## config.mk

```make
export PLATFORM = asap7
export DESIGN_NAME = bram_stack_flat
export DESIGN_NICKNAME = d
export VERILOG_FILES = /design/src/rtl/bram_stack_if.sv /design/src/rtl/bram_stack.sv /design/src/flat_wrapper.sv
export SDC_FILE = /design/constraint.sdc
export NUM_CORES = 1
export LEC_CHECK = 0
export BUFFER_PORTS_ARGS = -buffer_cell BUFx2_ASAP7_75t_R
export CORE_MARGIN = 1
export CORE_UTILIZATION = 50
export CORNER = WC
export DETAILED_ROUTE_END_ITERATION = 7
export PLACE_DENSITY = 0.7
export SLEW_MARGIN = 15
export SYNTH_ARGS = -nofsm -noshare
export SYNTH_HDL_FRONTEND = slang
export SYNTH_SLANG_ARGS = --single-unit
```

## constraint.sdc

```tcl
# times in ps, capacitances in fF
create_clock -name clock -period 725 [get_ports clock]
set_clock_uncertainty 15 [all_clocks]
set_input_delay 108.75 -clock clock [delete_from_list [all_inputs] [get_ports clock]]
set_output_delay 108.75 -clock clock [all_outputs]
set_load 2 [all_outputs]
```

## src/rtl/bram_stack_if.sv

```systemverilog
// Command/response handshake bundle for bram_stack.
// The stack owns the slave side; the driver of commands owns the master side.
interface bram_stack_if #(
   parameter int DATA_WIDTH = 5
);
   logic                  cmd_valid;
   logic                  cmd_ready;
   logic [1:0]            cmd_op;
   logic [DATA_WIDTH-1:0] cmd_data;
   logic                  rsp_valid;
   logic                  rsp_ready;
   logic [DATA_WIDTH-1:0] rsp_data;
   logic                  rsp_err;

   modport master (
      output cmd_valid, cmd_op, cmd_data, rsp_ready,
      input  cmd_ready, rsp_valid, rsp_data, rsp_err
   );

   modport slave (
      input  cmd_valid, cmd_op, cmd_data, rsp_ready,
      output cmd_ready, rsp_valid, rsp_data, rsp_err
   );
endinterface

```

## src/rtl/bram_stack.sv

```systemverilog
// LIFO stack in a single-port synchronous RAM with push, pop, increment-top and clear.
// Commands and responses use valid/ready; a response is held until it is consumed.
module bram_stack #(
   parameter int DATA_WIDTH = 5,
   parameter int ADDR_WIDTH = 8
) (
   input  logic                  clock,
   input  logic                  reset,
   bram_stack_if.slave           bus,
   output logic [ADDR_WIDTH:0]   count,
   output logic                  empty,
   output logic                  full,
   output logic                  err_sticky
);
   localparam int DEPTH = 2 ** ADDR_WIDTH;

   typedef enum logic {IDLE, READ} state_t;
   typedef enum logic [1:0] {OP_PUSH = 2'b00, OP_POP = 2'b01, OP_INC = 2'b10, OP_CLEAR = 2'b11} op_t;

   state_t                state, state_nxt;
   logic                  inc_pend, inc_nxt;
   logic [ADDR_WIDTH:0]   count_nxt, count_m1;
   logic                  sticky_nxt;
   logic                  accept;

   logic [DATA_WIDTH-1:0] mem [DEPTH];
   logic [DATA_WIDTH-1:0] ram_q, ram_wdata;
   logic [ADDR_WIDTH-1:0] ram_addr, top_addr;
   logic                  ram_we;

   logic                  rsp_valid, rsp_err, rsp_load, rsp_err_nxt;
   logic [DATA_WIDTH-1:0] rsp_data, rsp_data_nxt;

   function automatic logic [DATA_WIDTH-1:0] incr_wrap(input logic [DATA_WIDTH-1:0] v);
      return v + DATA_WIDTH'(1);
   endfunction

   assign count_m1      = count - (ADDR_WIDTH+1)'(1);
   assign top_addr      = count_m1[ADDR_WIDTH-1:0];
   assign empty         = (count == '0);
   assign full          = (count == (ADDR_WIDTH+1)'(DEPTH));
   assign bus.cmd_ready = (state == IDLE) && (!rsp_valid || bus.rsp_ready);
   assign accept        = bus.cmd_valid && bus.cmd_ready;
   assign bus.rsp_valid = rsp_valid;
   assign bus.rsp_data  = rsp_data;
   assign bus.rsp_err   = rsp_err;

   always_ff @(posedge clock or posedge reset) begin
      if (reset) state <= IDLE;
      else       state <= state_nxt;
   end

   always_comb begin
      state_nxt    = state;
      count_nxt    = count;
      sticky_nxt   = err_sticky;
      inc_nxt      = inc_pend;
      ram_we       = 1'b0;
      ram_addr     = top_addr;
      ram_wdata    = bus.cmd_data;
      rsp_load     = 1'b0;
      rsp_data_nxt = '0;
      rsp_err_nxt  = 1'b0;
      case (state)
         IDLE: begin
            if (accept) begin
               rsp_load = 1'b1;
               case (op_t'(bus.cmd_op))
                  OP_PUSH: begin
                     if (!full) begin
                        ram_we       = 1'b1;
                        ram_addr     = count[ADDR_WIDTH-1:0];
                        count_nxt    = count + (ADDR_WIDTH+1)'(1);
                        rsp_data_nxt = bus.cmd_data;
                     end else begin
                        rsp_err_nxt = 1'b1;
                        sticky_nxt  = 1'b1;
                     end
                  end
                  OP_POP, OP_INC: begin
                     // The read of the top entry is issued now; the response waits for READ.
                     if (!empty) begin
                        rsp_load  = 1'b0;
                        state_nxt = READ;
                        inc_nxt   = (op_t'(bus.cmd_op) == OP_INC);
                     end else begin
                        rsp_err_nxt = 1'b1;
                        sticky_nxt  = 1'b1;
                     end
                  end
                  OP_CLEAR: begin
                     count_nxt  = '0;
                     sticky_nxt = 1'b0;
                  end
                  default: ;
               endcase
            end
         end
         READ: begin
            state_nxt = IDLE;
            rsp_load  = 1'b1;
            if (inc_pend) begin
               ram_we       = 1'b1;
               ram_wdata    = incr_wrap(ram_q);
               rsp_data_nxt = incr_wrap(ram_q);
            end else begin
               count_nxt    = count_m1;
               rsp_data_nxt = ram_q;
            end
         end
         default: state_nxt = IDLE;
      endcase
   end

   always_ff @(posedge clock or posedge reset) begin
      if (reset) begin
         count      <= '0;
         err_sticky <= 1'b0;
         inc_pend   <= 1'b0;
      end else begin
         count      <= count_nxt;
         err_sticky <= sticky_nxt;
         inc_pend   <= inc_nxt;
      end
   end

   // Response register: loaded only when empty or draining this edge, so nothing is overwritten.
   always_ff @(posedge clock or posedge reset) begin
      if (reset) begin
         rsp_valid <= 1'b0;
         rsp_data  <= '0;
         rsp_err   <= 1'b0;
      end else if (rsp_load) begin
         rsp_valid <= 1'b1;
         rsp_data  <= rsp_data_nxt;
         rsp_err   <= rsp_err_nxt;
      end else if (rsp_valid && bus.rsp_ready) begin
         rsp_valid <= 1'b0;
      end
   end

   always_ff @(posedge clock) begin
      if (ram_we) mem[ram_addr] <= ram_wdata;
      ram_q <= mem[ram_addr];
   end
endmodule

```

## src/flat_wrapper.sv

```systemverilog
// flat-port wrapper written by rule: the top's interface ports become plain ports
module bram_stack_flat 
#(
   parameter int DATA_WIDTH = 5,
   parameter int ADDR_WIDTH = 8
)
  (clock, reset, count, empty, full, err_sticky, bus_cmd_valid, bus_cmd_op, bus_cmd_data, bus_rsp_ready, bus_cmd_ready, bus_rsp_valid, bus_rsp_data, bus_rsp_err);
  bram_stack_if #(.DATA_WIDTH(DATA_WIDTH)) bus_i ();
  input  logic clock;
  input  logic reset;
  output logic [ADDR_WIDTH:0] count;
  output logic empty;
  output logic full;
  output logic err_sticky;
  input wire logic [$bits(bus_i.cmd_valid)-1:0] bus_cmd_valid;
  input wire logic [$bits(bus_i.cmd_op)-1:0] bus_cmd_op;
  input wire logic [$bits(bus_i.cmd_data)-1:0] bus_cmd_data;
  input wire logic [$bits(bus_i.rsp_ready)-1:0] bus_rsp_ready;
  output wire logic [$bits(bus_i.cmd_ready)-1:0] bus_cmd_ready;
  output wire logic [$bits(bus_i.rsp_valid)-1:0] bus_rsp_valid;
  output wire logic [$bits(bus_i.rsp_data)-1:0] bus_rsp_data;
  output wire logic [$bits(bus_i.rsp_err)-1:0] bus_rsp_err;
  assign bus_i.cmd_valid = bus_cmd_valid;
  assign bus_i.cmd_op = bus_cmd_op;
  assign bus_i.cmd_data = bus_cmd_data;
  assign bus_i.rsp_ready = bus_rsp_ready;
  assign bus_cmd_ready = bus_i.cmd_ready;
  assign bus_rsp_valid = bus_i.rsp_valid;
  assign bus_rsp_data = bus_i.rsp_data;
  assign bus_rsp_err = bus_i.rsp_err;
  bram_stack #(.DATA_WIDTH(DATA_WIDTH), .ADDR_WIDTH(ADDR_WIDTH)) u_core (.clock(clock), .reset(reset), .bus(bus_i), .count(count), .empty(empty), .full(full), .err_sticky(err_sticky));
endmodule
```

; ---- After elaboration in Yosys (flattened, before gate mapping)
; Memories as Yosys holds them, arrays and structs flattened. A register that Yosys moved wholly into a read port is not among the register bits.
; Cells that the tools add are included.
[totals]
inputBits = 11
ff_bits = 19
out_inout_bits = 20
ram_bits = 1280
memories = 1
wordCells = 75
[op_classes]
n_eq_ne = 10
n_reduce_logical = 12
n_addsub = 3
bitwise_logic = 2
n_mux = 40
[mem_list]
columns = memory, words, width, read_ports, rd_ports_with_merged_regs, write_ports, line
row1 = u_core.mem, 256, 5, 1, 1, 1, bram_stack.sv:26  ; logic [DATA_WIDTH-1:0] mem [DEPTH];
[op_table]
columns = operator, n
row1 = $pmux W9 S2, 2
row2 = $mux W8, 4
row3 = $mux W5, 6
row4 = $mux W9, 3
row5 = $mux W1, 19
row6 = $reduce_and A4 Y1, 3
row7 = $pmux W5 S2, 1
row8 = $add A9 B1 Y9 const B, 1
row9 = $eq A9 B9 Y1 const B, 1
row10 = $logic_not A9 Y1, 1
row11 = $sub A9 B1 Y9 const B, 1
row12 = $pmux W1 S2, 4
row13 = $ne A2 B1 Y1 const B, 3
row14 = $ne A3 B3 Y1 const B, 2
row15 = $add A5 B1 Y5 const B, 1
row16 = $eq A2 B2 Y1 const B, 2
row17 = $logic_and A1 B1 Y1, 3
row18 = $pmux W1 S3, 1
row19 = $eq A2 B1 Y1 const B, 1
row20 = $logic_not A2 Y1, 1
row21 = $ne A2 B2 Y1 const B, 1
row22 = $not A1 Y1, 2
row23 = $reduce_bool A2 Y1, 1
row24 = $reduce_or A2 Y1, 1
row25 = 2 further kinds, 2

; ---- Longest topological paths before layout
; Gate-level depths: netlist (run 1).
[depth]
depth_word = 8
depth_mapped = 16
depth_no_buf = 10

; ---- Worst setup path before layout (run 1)
; No wires, ideal clock.
[synth_path]
path_kind = register to register
from = register u_core.state
to = memory u_core.mem[47][0]
path_stages_with_launch = 14
synth_period_minus_slack_ps = 802.0
required_time_ps = 681.0
n_path_buf = 5
slack_ps = -77.0
t_arrival_ps = 758.0
path_cell_list = DFFASRHQNx1 OA211x2 BUFx2 AOI211x1 OR3x1 AND2x2 BUFx2 BUFx3 AND3x1 BUFx2 BUFx2 NAND2x1 NAND2x1 OA21x2
[synth_via]
elab_chain_cells = 7
[synth_rtl]
columns = item, line
row1 = from (decl), bram_stack.sv:20  ; state_t state, state_nxt;
row2 = from (signal assigned), bram_stack.sv:50  ; else state <= state_nxt;
row3 = $not A1 Y1 (no source line), n/a
row4 = $logic_and A1 B1 Y1, bram_stack.sv:42  ; assign bus.cmd_ready = (state == IDLE) && (!rsp_valid || bus.rsp_ready);
row5 = $logic_and A1 B1 Y1, bram_stack.sv:43  ; assign accept = bus.cmd_valid && bus.cmd_ready;
row6 = $mux W1, bram_stack.sv:66  ; if (accept) begin
row7 = $pmux W1 S2, bram_stack.sv:64  ; case (state)
row8 = $mux W1, bram_stack.sv:143  ; if (ram_we) mem[ram_addr] <= ram_wdata;
row9 = $mux W1 (not written as such), bram_stack.sv:143
row10 = to (decl), bram_stack.sv:26
; Several ways; a longest one is shown, not always the timed one.

; ---- Worst setup path in the final report (run 1)
[layout_path]
from = register u_core.state
to = register u_core.ram_q[4], read port of u_core.mem
[layout_via]
elab_chain_cells = 5
[layout_rtl]
columns = item, line
row1 = $not A1 Y1 (no source line), n/a
row2 = $logic_and A1 B1 Y1, bram_stack.sv:42
row3 = $logic_and A1 B1 Y1, bram_stack.sv:43
row4 = $mux W8, bram_stack.sv:66
row5 = $mux W8 *, bram_stack.sv:64
row6 = to (decl), bram_stack.sv:27  ; logic [DATA_WIDTH-1:0] ram_q, ram_wdata;
; Mark *: on every way between the ends. The rest lies on a longest branch, timed or not.
; A chain may end at the register's enable or synchronous reset.

==> impl_metrics.csv, run 1 <==
group,metric,value,unit
place,dp_hpwl,17400,um
routing,wl_m3,12110,um
clocking,path_clk_slew,24,ps
place,place.gp.congestion,0.6367,
grt,grt_pass1_wl,36560,um
routing,drtIter0Drc,1683,
power_and_ir_drop,irDropWorstVdd,5448,uV
setup_path,rrSetupSlack,-82,ps
sta,whs,15.71,ps
finish,layout-drive-gt1-share,45.33,%
floorplanning,die-area,2045,sq um
grt,grtUsageTotal,14.47,%
clocking,cts_tree,"done",
grt,grt_max_degree,77,
synthesis,yosys-top-cells-area,"DFFHQNx1 40%, NAND2x1 15%, OA21x2 15%",
clocking,clock_sinks,1304,
routing,drcViolationCount,0,
synthesis,synth_top_cell_area_share,40.11,%
finish,post-route-util,56.07,%
synthesis,synth_area,934.2,sq um
synthesis,ys_seq_area_share,40.88,%
finish,nFillCells,8832,
worst_hold_path,hp-class,"input port to async pin",
routing,dr.pass1.iters,5,
synthesis,syn_avg_cell_area,0.1292,sq um
synthesis,yosys-top-cells-count,"1642 x NAND2x1, 1339 x OA21x2, 1285 x DFFHQNx1",
setup_path,critPathKind,"register to register",
synthesis,yosysWarnings,1,
setup_path,crit_end,"u_core.ram_q[4]",
floorplanning,rows,159,
routing,wl_m2,9283,um
routing,wl_m4,3824,um
setup_path,cp_common_cell,"OA211x2",
sta,max-slew-margin-rel,20.81,%
synthesis,yosysMostFrequentCell,"NAND2x1",
place,dpl_worst_slack,-140.9,ps
finish,area_delta_synth_final,11.18,%
setup_path,end_kind,"register",
floorplanning,ios,31,
run,drv_cap,0,
sta,max_freq,1240,MHz
setup_path,worst-path-max-fanout,38,
setup_path,startpoint_type,"register",
finish,nNetsFinal,7454,
setup_path,crit_path_cell_trace,"OA211x2, OR3x1, AND3x2, AND3x4, BUFx6f, BUFx5, OA211x2, OAI21x1, AND4x1, OAI22x1, AO221x1, OR4x1",
setup_path,critPathArrivalTime,921,ps
sta,finalSetupViolCount,999,
place,place_area,966.8,sq um
place,io_buffers,30,
sta,worstMarginPinSlew,253.4,ps
floorplanning,fp.dieH,45.22,um
clocking,clk_latency,136,ps
sta,fin_crit,806.6,ps
floorplanning,fp.dieW,45.22,um
finish,antenna_cells,0,
routing,vias,69090,
setup_path,startpoint,"u_core.state",
sta,final-max-slew-violation-count,0,
status,violations,"negative setup slack",
synthesis,synth_largest_area_cell,"DFFHQNx1",
finish,finalInstanceArea,1039,sq um
routing,viasPerCell,8.748,
sta,final.period_utilization,111.3,%
setup_path,r2r-end,"u_core.ram_q[4]",
synthesis,yosysUniqueCellTypes,46,
setup_path,timing.rr.start,"u_core.state",
clocking,cts_root_buf,"BUFx16f",
power_and_ir_drop,powerDensity,8106,nW/um^2
synthesis,async_reset_ff_share,1.457,%
status,status,"finished, violations left",
synthesis,synth_flop_cell,"DFFHQNx1",
floorplanning,initial_core_util,50.43,%
sta,final-hold-violation-count,0,
routing,wire_per_inst,3.284,um
setup_path,cp_slowest_cell,"DFFASRHQNx1",
clocking,h-tree-depth,3,
clocking,cts_buffers,75,
sta,final.setup.worst_slack,-81.58,ps
power_and_ir_drop,leakagePower,14840,nW
floorplanning,core_area,1852,sq um
synthesis,ys_seq_elements,1304,
finish,regArea,381.9,sq um
finish,multiInputGateArea,498.9,sq um
synthesis,netlist_instances,7230,
setup_path,max_stage_delay,91,ps
sta,rsz0062_at_grt,"true",
grt,grt_pass1_vias,57840,
setup_path,reg2reg_depth,12,
grt,gr-total-overflow,0,
routing,ant_nets,0,
setup_path,crit_required,839,ps
routing,wl,25940,um
clocking,cts_max_path_buffers,3,
## metrics by stage
stage	total power (W)	cells	TNS [ps]
final	0.008420	7898	-16991
after global routing	0.008569	7898	-19197
after CTS	0.008236	7853	-3386
after detailed placement	0.006516	7659	-44588
after global placement	0.006508	7659	-46186
after floorplan	0.005500	7248	-73.57
## cells by family after synthesis
| group | after synthesis | synth area share [%] |
|---|---|---|
| AO/OA/AOI/OAI | 2320 | 27.31 |
| other | 1 | 0.004682 |
| buffers and inverters | 1030 | 7.206 |
| flip-flops | 1304 | 40.88 |
| XOR/XNOR | 9 | 0.1545 |
| AND/OR/NAND/NOR | 2566 | 24.44 |
## worst min path at each step
stage / start / to / slack, ps
detailed placement: u_core.mem[147][2] / u_core.mem[147][2] / 81
floorplan: u_core.mem[140][4] / u_core.mem[140][4] / 78
CTS: bus_cmd_op[0] / u_core.inc_pend / 3
global route: bus_cmd_op[0] / u_core.inc_pend / 8
global placement: u_core.mem[156][2] / u_core.mem[156][2] / 81
finish: reset / u_core.bus.rsp_data[2] / 16
## layout make-up
type	instances	area share (%)
multi-input cells	4906	48.04
flip-flops and latches	1304	36.77
repair buffers	815	8.632
clock buffers	115	3.829
inverters	322	1.359
well taps	398	1.117
clock inverters	19	0.1741
tie cells	19	0.08001
## flip-flops by register name (all words and copies together), names as in the netlist
name and count:
u_core.mem 1280, u_core.bus.rsp_err 1, u_core.bus.rsp_data 5, u_core.ram_q 5
u_core.err_sticky 1, u_core.count 9, u_core.bus.rsp_valid 1, u_core.inc_pend 1
u_core.state 1
## per-layer routing
layer / up-vias / global-route usage [%] / part of all wire (%)
M1: 24830 / - / -
M2: 38660 / 34.86 / 36
M3: 5134 / 28.38 / 47
M4: 446 / 4.879 / 15
M5: 22 / 2.774 / 2.7
M6: 0 / 0 / 0.13
M7: - / 0 / 0
## power by group
group          switching (W)  internal, W  total (W)
Clock               0.000608     0.000971    0.00158
Sequential          0.000218      0.00225    0.00247
Combinational        0.00220      0.00216    0.00437
Total                0.00303      0.00538    0.00842
## placed cells by master, fill, tap and decap left out, types with 12 or more instances in the layout
| master | n |
|---|---|
| NAND2x1 | 1602 |
| OA21x2 | 1339 |
| DFFHQNx1 | 1285 |
| BUFx2 | 371 |
| INVx1 | 320 |
| OA211x2 | 315 |
| AND2x2 | 256 |
| AO21x1 | 255 |
| BUFx6f | 245 |
| OR2x2 | 169 |
| OR3x1 | 138 |
| AND4x1 | 135 |
| OAI21x1 | 124 |
| BUFx3 | 123 |
| OR2x6 | 98 |
| BUFx24 | 76 |
| OA33x2 | 75 |
| BUFx12f | 44 |
| NAND2x2 | 42 |
| OR4x1 | 41 |
| OA31x2 | 36 |
| BUFx4f | 33 |
| AO22x1 | 27 |
| NOR2x1 | 23 |
| OA22x2 | 22 |
| AND3x1 | 19 |
| DFFASRHQNx1 | 19 |
| TIEHIx1 | 19 |
| AO221x1 | 16 |
| BUFx5 | 15 |
| AOI22x1 | 14 |
| OA222x2 | 13 |
| AOI211x1 | 13 |
| INVx3 | 13 |
| AO32x1 | 12 |
## worst max-delay path: cells and delay by family (launching register included)
family,cells,cell delay [ps]
and+or+nand+nor,5,283
DFF,1,91
buffers and inverters,2,99
AOI/OAI and AO/OA,5,283
## timing repair
action / CTS / global route
setup endpoints to repair: 1015 / 1135
resized for setup: 260 / 122
pin swaps: 45 / 71
hold buffers: 3 / 2
setup buffers: 42 / 29
hold endpoints to repair: 3 / 8
cloned: 15 / 15
No activity file was read; power rests on OpenSTA's default activity.
==> inputs of run 2 (changes only) <==
--- a/config.mk
+++ b/config.mk
@@ -10,7 +10,7 @@
 export CORE_UTILIZATION = 50
 export CORNER = WC
 export DETAILED_ROUTE_END_ITERATION = 7
-export PLACE_DENSITY = 0.7
+export PLACE_DENSITY = 0.68
 export SLEW_MARGIN = 15
 export SYNTH_ARGS = -nofsm -noshare
 export SYNTH_HDL_FRONTEND = slang
==> constraint.sdc (replaced) <==
# times in ps, capacitances in fF
create_clock -name clock -period 970 [get_ports clock]
set_clock_uncertainty 15 [all_clocks]
set_input_delay 145.5 -clock clock [delete_from_list [all_inputs] [get_ports clock]]
set_output_delay 145.5 -clock clock [all_outputs]
set_load 2 [all_outputs]
==> run 2 against run 1 <==
  * The run ends with max-slew violations unresolved
  * Flip-flop and latch count unchanged
  * Critical path depth is the same
  * Hold slack improved by 2.4 ps
  * Via count decreased by 4.9%
  * First-iteration DRC count is 19% lower
  * Power shrank 31%
  * Cell area down 7.7%
  * Die area stayed put
  * Global-route usage decreased by 0.52 points
  * Clock power fell by 28%
  * Register-to-register slack better by 110 ps
  * Sequential power shrank 26%
==> impl_metrics.csv, run 2 (synthesis gave the netlist of run 1 again) <==
group,metric,value,unit
routing,wl_m3,11450,um
setup_path,worst-path-max-fanout,46,
clocking,cts_buffers,74,
sta,worstMarginPinSlew,347.0,ps
setup_path,crit_required,1082,ps
place,io_buffers,30,
finish,nFillCells,9010,
power_and_ir_drop,powerDensity,6052,nW/um^2
floorplanning,core_area,1852,sq um
floorplanning,ios,31,
finish,finalInstanceArea,959.1,sq um
place,dp.cells,7217,
clocking,clk_latency,134,ps
setup_path,startpoint_type,"register",
power_and_ir_drop,switching_power,0.002138,W
finish,area_delta_synth_final,2.675,%
floorplanning,die-area,2045,sq um
finish,stdcell_count,7352,
worst_hold_path,hp-class,"input port to async pin",
routing,wl_m2,9296,um
power_and_ir_drop,leakagePower,12960,nW
floorplanning,rows,159,
routing,wl,24700,um
finish,antenna_cells,0,
setup_path,cp_top_family,"simple AND/OR/NAND/NOR gates",
routing,wire_per_inst,3.360,um
clocking,clock_sinks,1304,
clocking,cts_tree,"done",
clocking,cts_setup_buffers,0,
routing,drtIter0Drc,1369,
grt,grtUsageTotal,13.95,%
sta,finalSetupViolCount,0,
clocking,h-tree-depth,3,
grt,grt_pass1_vias,54790,
place,dpl_worst_slack,-4.060,ps
routing,vias,65690,
setup_path,reg2reg_depth,12,
setup_path,timing.rr.start,"u_core.bus.rsp_valid",
finish,layout_common_cells,"1642 x NAND2x1, 1339 x OA21x2, 1285 x DFFHQNx1",
status,status,"finished, violations left",
finish,regMostFlops,"u_core.mem",
finish,layout_commonest_cell,"NAND2x1",
clocking,cts_max_path_buffers,3,
floorplanning,initial_core_util,50.43,%
power_and_ir_drop,internal_power,0.003653,W
setup_path,cp_slowest_cell,"DFFASRHQNx1",
sta,rsz0062_at_grt,"false",
sta,final.setup.worst_slack,25.19,ps
setup_path,cp_num_buf_inv,2,
clocking,cts_resized,0,
sta,whs,18.07,ps
sta,final-hold-violation-count,0,
grt,grt_max_degree,84,
finish,nNetsFinal,6910,
setup_path,critPathKind,"register to register",
grt,gr-total-overflow,0,
routing,ant_nets,0,
sta,final-max-slew-violation-count,27,
sta,final.period_utilization,97.40,%
setup_path,max_stage_delay,118,ps
finish,reg_top3,"u_core.mem x1280, u_core.count x9",
place,place_area,919.1,sq um
finish,largest_reg_flops,1280,
sta,max_freq,1058,MHz
power_and_ir_drop,clockPowerShare,19.6,%
floorplanning,fp.dieW,45.22,um
floorplanning,fp.dieH,45.22,um
setup_path,rrSetupSlack,25,ps
setup_path,r2r-end,"u_core.ram_q[4]",
clocking,cts_root_buf,"BUFx16f",
power_and_ir_drop,combPwrFrac,48.7,%
power_and_ir_drop,sw_frac_of_total,36.84,%
power_and_ir_drop,irDropWorstVdd,4427,uV
place,dp_hpwl,15810,um
power_and_ir_drop,seqPwrFrac,31.8,%
place,place.gp.congestion,0.6187,
sta,fin_crit,944.8,ps
sta,max-slew-margin-rel,-8.452,%
grt,grt_pass1_wl,35290,um
clocking,path_clk_slew,20,ps
setup_path,crit_path_cell_trace,"OA211x2, OR3x1, NAND3x1, OR3x1, BUFx6f, BUFx2, AO21x1, OA22x2, AOI21x1, OR4x1, AO221x1, OR4x1",
routing,dr.pass1.iters,4,
routing,drcViolationCount,0,
setup_path,critPathArrivalTime,1057,ps
setup_path,end_kind,"register",
clocking,postCtsHoldBufs,0,
run,drv_cap,0,
finish,layout-drive-gt1-share,40.01,%
finish,post-route-util,51.78,%
routing,wl_m4,3388,um
status,violations,"max-slew violations",
routing,viasPerCell,8.935,
==> run 2: worst register-to-register path: stages (launching register included) <==
cell and delay (ps):
DFFASRHQNx1 118, OA211x2 100, OR3x1 70, NAND3x1 31, OR3x1 82, BUFx6f 86, BUFx2 131, AO21x1 64
OA22x2 35, AOI21x1 16, OR4x1 71, AO221x1 60, OR4x1 61
==> run 2: stage by stage <==
step           setup TNS [ps]  total power (W)
2_1_floorplan               0         0.004070
3_3_place_gp           -3.000         0.004646
3_5_place_dp           -4.060         0.004651
4_1_cts                     0         0.005757
5_1_grt                     0         0.005923
6_report                    0         0.005804
==> run 2: area by class of cell <==
type | count | area [sq um] | share of cell area [%]
Multi-Input combinational cell | 4895 | 485.0 | 50.56
Sequential cell | 1304 | 381.9 | 39.82
Clock buffer | 112 | 37.57 | 3.917
Timing Repair Buffer | 283 | 26.42 | 2.754
Inverter | 322 | 14.08 | 1.468
Tap cell | 398 | 11.61 | 1.210
Clock inverter | 19 | 1.735 | 0.1809
Tie cell | 19 | 0.8311 | 0.08665
==> run 2: worst max-delay path by stage <==
| stage | slack (ps) | startpoint | endpoint | depth (start not counted) |
|---|---|---|---|---|
| after floorplan | 139 | bus_cmd_op[0] | u_core.mem[90][4] | 14 |
| after global placement | -3 | bus_cmd_op[1] | u_core.ram_q[4] | 13 |
| after detailed placement | -4 | bus_cmd_op[1] | u_core.ram_q[4] | 13 |
| after CTS | 56 | u_core.bus.rsp_valid | u_core.ram_q[4] | 12 |
| after global routing | 16 | u_core.bus.rsp_valid | u_core.ram_q[4] | 12 |
| final | 25 | u_core.bus.rsp_valid | u_core.ram_q[4] | 12 |
==> run 2: power groups by stage <==
stage | Sequential (W) | Combinational (W) | Clock, W
global placement | 0.00188 | 0.00276 | 0
floorplan | 0.00186 | 0.00221 | 0
global route | 0.00186 | 0.00289 | 0.00117
finish | 0.00184 | 0.00282 | 0.00114
CTS | 0.00184 | 0.00278 | 0.00114
detailed placement | 0.00188 | 0.00277 | 0
==> run 2: per-layer routing <==
metal,up-vias,global-route usage (%),share of wire [%]
M1,23730,-,-
M3,4690,27.00,46
M5,10,2.444,2.3
M4,345,4.782,14
M7,-,0,0.012
M2,36910,34.18,38
M6,4,0,0.0040
==> inputs of run 3 (changes only) <==
--- a/config.mk
+++ b/config.mk
@@ -6,11 +6,15 @@
 export NUM_CORES = 1
 export LEC_CHECK = 0
 export BUFFER_PORTS_ARGS = -buffer_cell BUFx2_ASAP7_75t_R
+export CELL_PAD_IN_SITES_DETAIL_PLACEMENT = 0
+export CELL_PAD_IN_SITES_GLOBAL_PLACEMENT = 1
 export CORE_MARGIN = 1
 export CORE_UTILIZATION = 50
 export CORNER = WC
+export CTS_BUF_LIST = BUFx8_ASAP7_75t_R BUFx16f_ASAP7_75t_R
 export DETAILED_ROUTE_END_ITERATION = 7
-export PLACE_DENSITY = 0.68
+export GPL_ROUTABILITY_DRIVEN = 0
+export PLACE_DENSITY_LB_ADDON = 0.1
 export SLEW_MARGIN = 15
 export SYNTH_ARGS = -nofsm -noshare
 export SYNTH_HDL_FRONTEND = slang
==> run 3 against run 2 <==
  * Sequential share of layout area is 0.25 points higher
  * Routed wire length up 6.0%
  * Hold slack worse by 5.1 ps
  * Critical endpoint is now u_core.ram_q[3]
  * First-iteration DRC count grew 1.2%
  * The flow now finishes without violations
  * Largest power group unchanged
  * Non-clock buffer count decreased by 14
  * Sequential power is essentially flat
  * Global-route usage is 0.80 points higher
  * Count of clock-buffer cells in the layout is 8 lower
  * Clock power decreased by 13%
  * Cell area down 0.63%
==> impl_metrics.csv, run 3 (synthesis gave the netlist of run 1 again) <==
group,metric,value,unit
status,status,"completed",
grt,gr-total-overflow,0,
grt,grtUsageTotal,14.75,%
sta,finalSetupViolCount,0,
finish,reg_top3,"u_core.mem x1280, u_core.count x9",
clocking,cts_resized,0,
power_and_ir_drop,leakagePower,12810,nW
clocking,clock_sinks,1304,
sta,final-hold-violation-count,0,
finish,regMostFlops,"u_core.mem",
routing,drtIter0Drc,1386,
worst_hold_path,hp-class,"input port to async pin",
clocking,h-tree-depth,3,
place,io_buffers,30,
routing,viasPerCell,9.013,
grt,grt_pass1_wl,36690,um
clocking,postCtsHoldBufs,0,
setup_path,end_kind,"register",
sta,max_freq,1069,MHz
setup_path,critPathKind,"register to register",
clocking,path_clk_slew,22,ps
finish,antenna_cells,0,
power_and_ir_drop,p_total,0.005693,W
finish,layout_common_cells,"1642 x NAND2x1, 1339 x OA21x2, 1285 x DFFHQNx1",
power_and_ir_drop,irDropWorstVdd,4070,uV
setup_path,crit_required,1071,ps
power_and_ir_drop,powerDensity,5973,nW/um^2
power_and_ir_drop,combPwrFrac,50.1,%
grt,grt_pass1_vias,54580,
floorplanning,core_area,1852,sq um
sta,fin_crit,935.7,ps
floorplanning,rows,159,
power_and_ir_drop,seqPwrFrac,32.4,%
routing,vias,66170,
clocking,cts_root_buf,"BUFx16f",
power_and_ir_drop,sw_frac_of_total,38.15,%
finish,nNetsFinal,6899,
power_and_ir_drop,internal_power,0.003508,W
finish,finalInstanceArea,953.1,sq um
clocking,cts_buffers,77,
routing,dr.pass1.iters,5,
finish,layout-drive-gt1-share,39.73,%
clocking,cts_tree,"done",
setup_path,critPathArrivalTime,1037,ps
sta,worstMarginPinSlew,285.1,ps
sta,final-max-slew-violation-count,0,
clocking,clk_latency,130,ps
sta,whs,12.98,ps
clocking,cts_max_path_buffers,3,
run,drv_cap,0,
setup_path,worst-path-max-fanout,36,
floorplanning,die-area,2045,sq um
routing,ant_nets,0,
place,dp_hpwl,16770,um
floorplanning,fp.dieH,45.22,um
finish,largest_reg_flops,1280,
sta,setup_tns,0,ps
floorplanning,initial_core_util,50.43,%
place,place_area,918.8,sq um
floorplanning,fp.dieW,45.22,um
power_and_ir_drop,clockPowerShare,17.5,%
grt,grt_max_degree,80,
routing,drcViolationCount,0,
finish,layout_commonest_cell,"NAND2x1",
finish,nFillCells,9624,
finish,stdcell_count,7342,
place,dp.cells,7203,
power_and_ir_drop,switching_power,0.002172,W
routing,wl,26170,um
sta,final.period_utilization,96.47,%
finish,area_delta_synth_final,2.024,%
clocking,cts_setup_buffers,0,
sta,max-slew-margin-rel,10.90,%
sta,rsz0062_at_grt,"false",
setup_path,startpoint_type,"register",
floorplanning,ios,31,
routing,wire_per_inst,3.565,um
[run 3: cell types whose count changed in the layout (fill, tap and decap cells not counted), sizes merged]
cell	delta
BUF	-22
CKINVDC	+1
INV	+11
[run 3: metal layers]
metal	GRT usage (%)	wire, um
M7	0.002688	1
M6	0	12
M5	2.112	458
M4	4.679	3006
M3	28.57	12150
M2	36.90	10550
[run 3: final cells by class]
cell class / count / area (sq um) / share of cell area [%]
clock buffer: 104 / 31.17 / 3.271
clock inverter: 31 / 2.041 / 0.2142
inverter: 322 / 14.08 / 1.478
multi-input combinational: 4895 / 485.0 / 50.89
sequential: 1304 / 381.9 / 40.07
tap: 398 / 11.61 / 1.218
tie: 19 / 0.8311 / 0.08720
timing repair buffer: 269 / 26.42 / 2.772
[run 3: power by group through the flow]
stage          logic [W]  registers [W]  clock network [W]
6_report         0.00285        0.00184           0.000996
5_1_grt          0.00293        0.00186            0.00104
2_1_floorplan    0.00221        0.00186                  0
3_5_place_dp     0.00280        0.00188                  0
3_3_place_gp     0.00280        0.00189                  0
4_1_cts          0.00281        0.00184            0.00100
[run 3: per-stage QoR]
stage	utilization, %	setup slack, ps
CTS	51.40	66.42
detailed placement	49.61	20.73
floorplan	-	139.1
global route	51.45	28.63
finish	51.45	34.28
global placement	49.59	6.874
[run 3: worst paths after layout]
| check | startpoint | to | slack, ps | cells past startpoint |
|---|---|---|---|---|
| setup / recovery | u_core.state | u_core.ram_q[3] | 34 | 14 |
| hold / removal | reset | u_core.count[8] | 13 | 2 |
| setup reg to reg | u_core.state | u_core.ram_q[3] | 34 | 14 |
| hold reg to reg | u_core.mem[186][1] | u_core.mem[186][1] | 82 | 2 |
| max in group asynchronous | reset | u_core.bus.rsp_data[4] | 803 | 4 |
| min in group clock | bus_rsp_ready | u_core.bus.rsp_valid | 23 | 2 |
[run 3: worst max-delay path, stage by stage (launching register included)]
cell and delay [ps]:
DFFASRHQNx1 86, BUFx2 71, AND2x2 46, OAI21x1 39, OR3x1 70, AND3x1 51, BUFx6f 47, BUFx6f 74
BUFx2 51, OA211x2 59, OAI21x1 32, AO31x2 48, AND4x1 75, AND5x1 84, NAND3x1 21
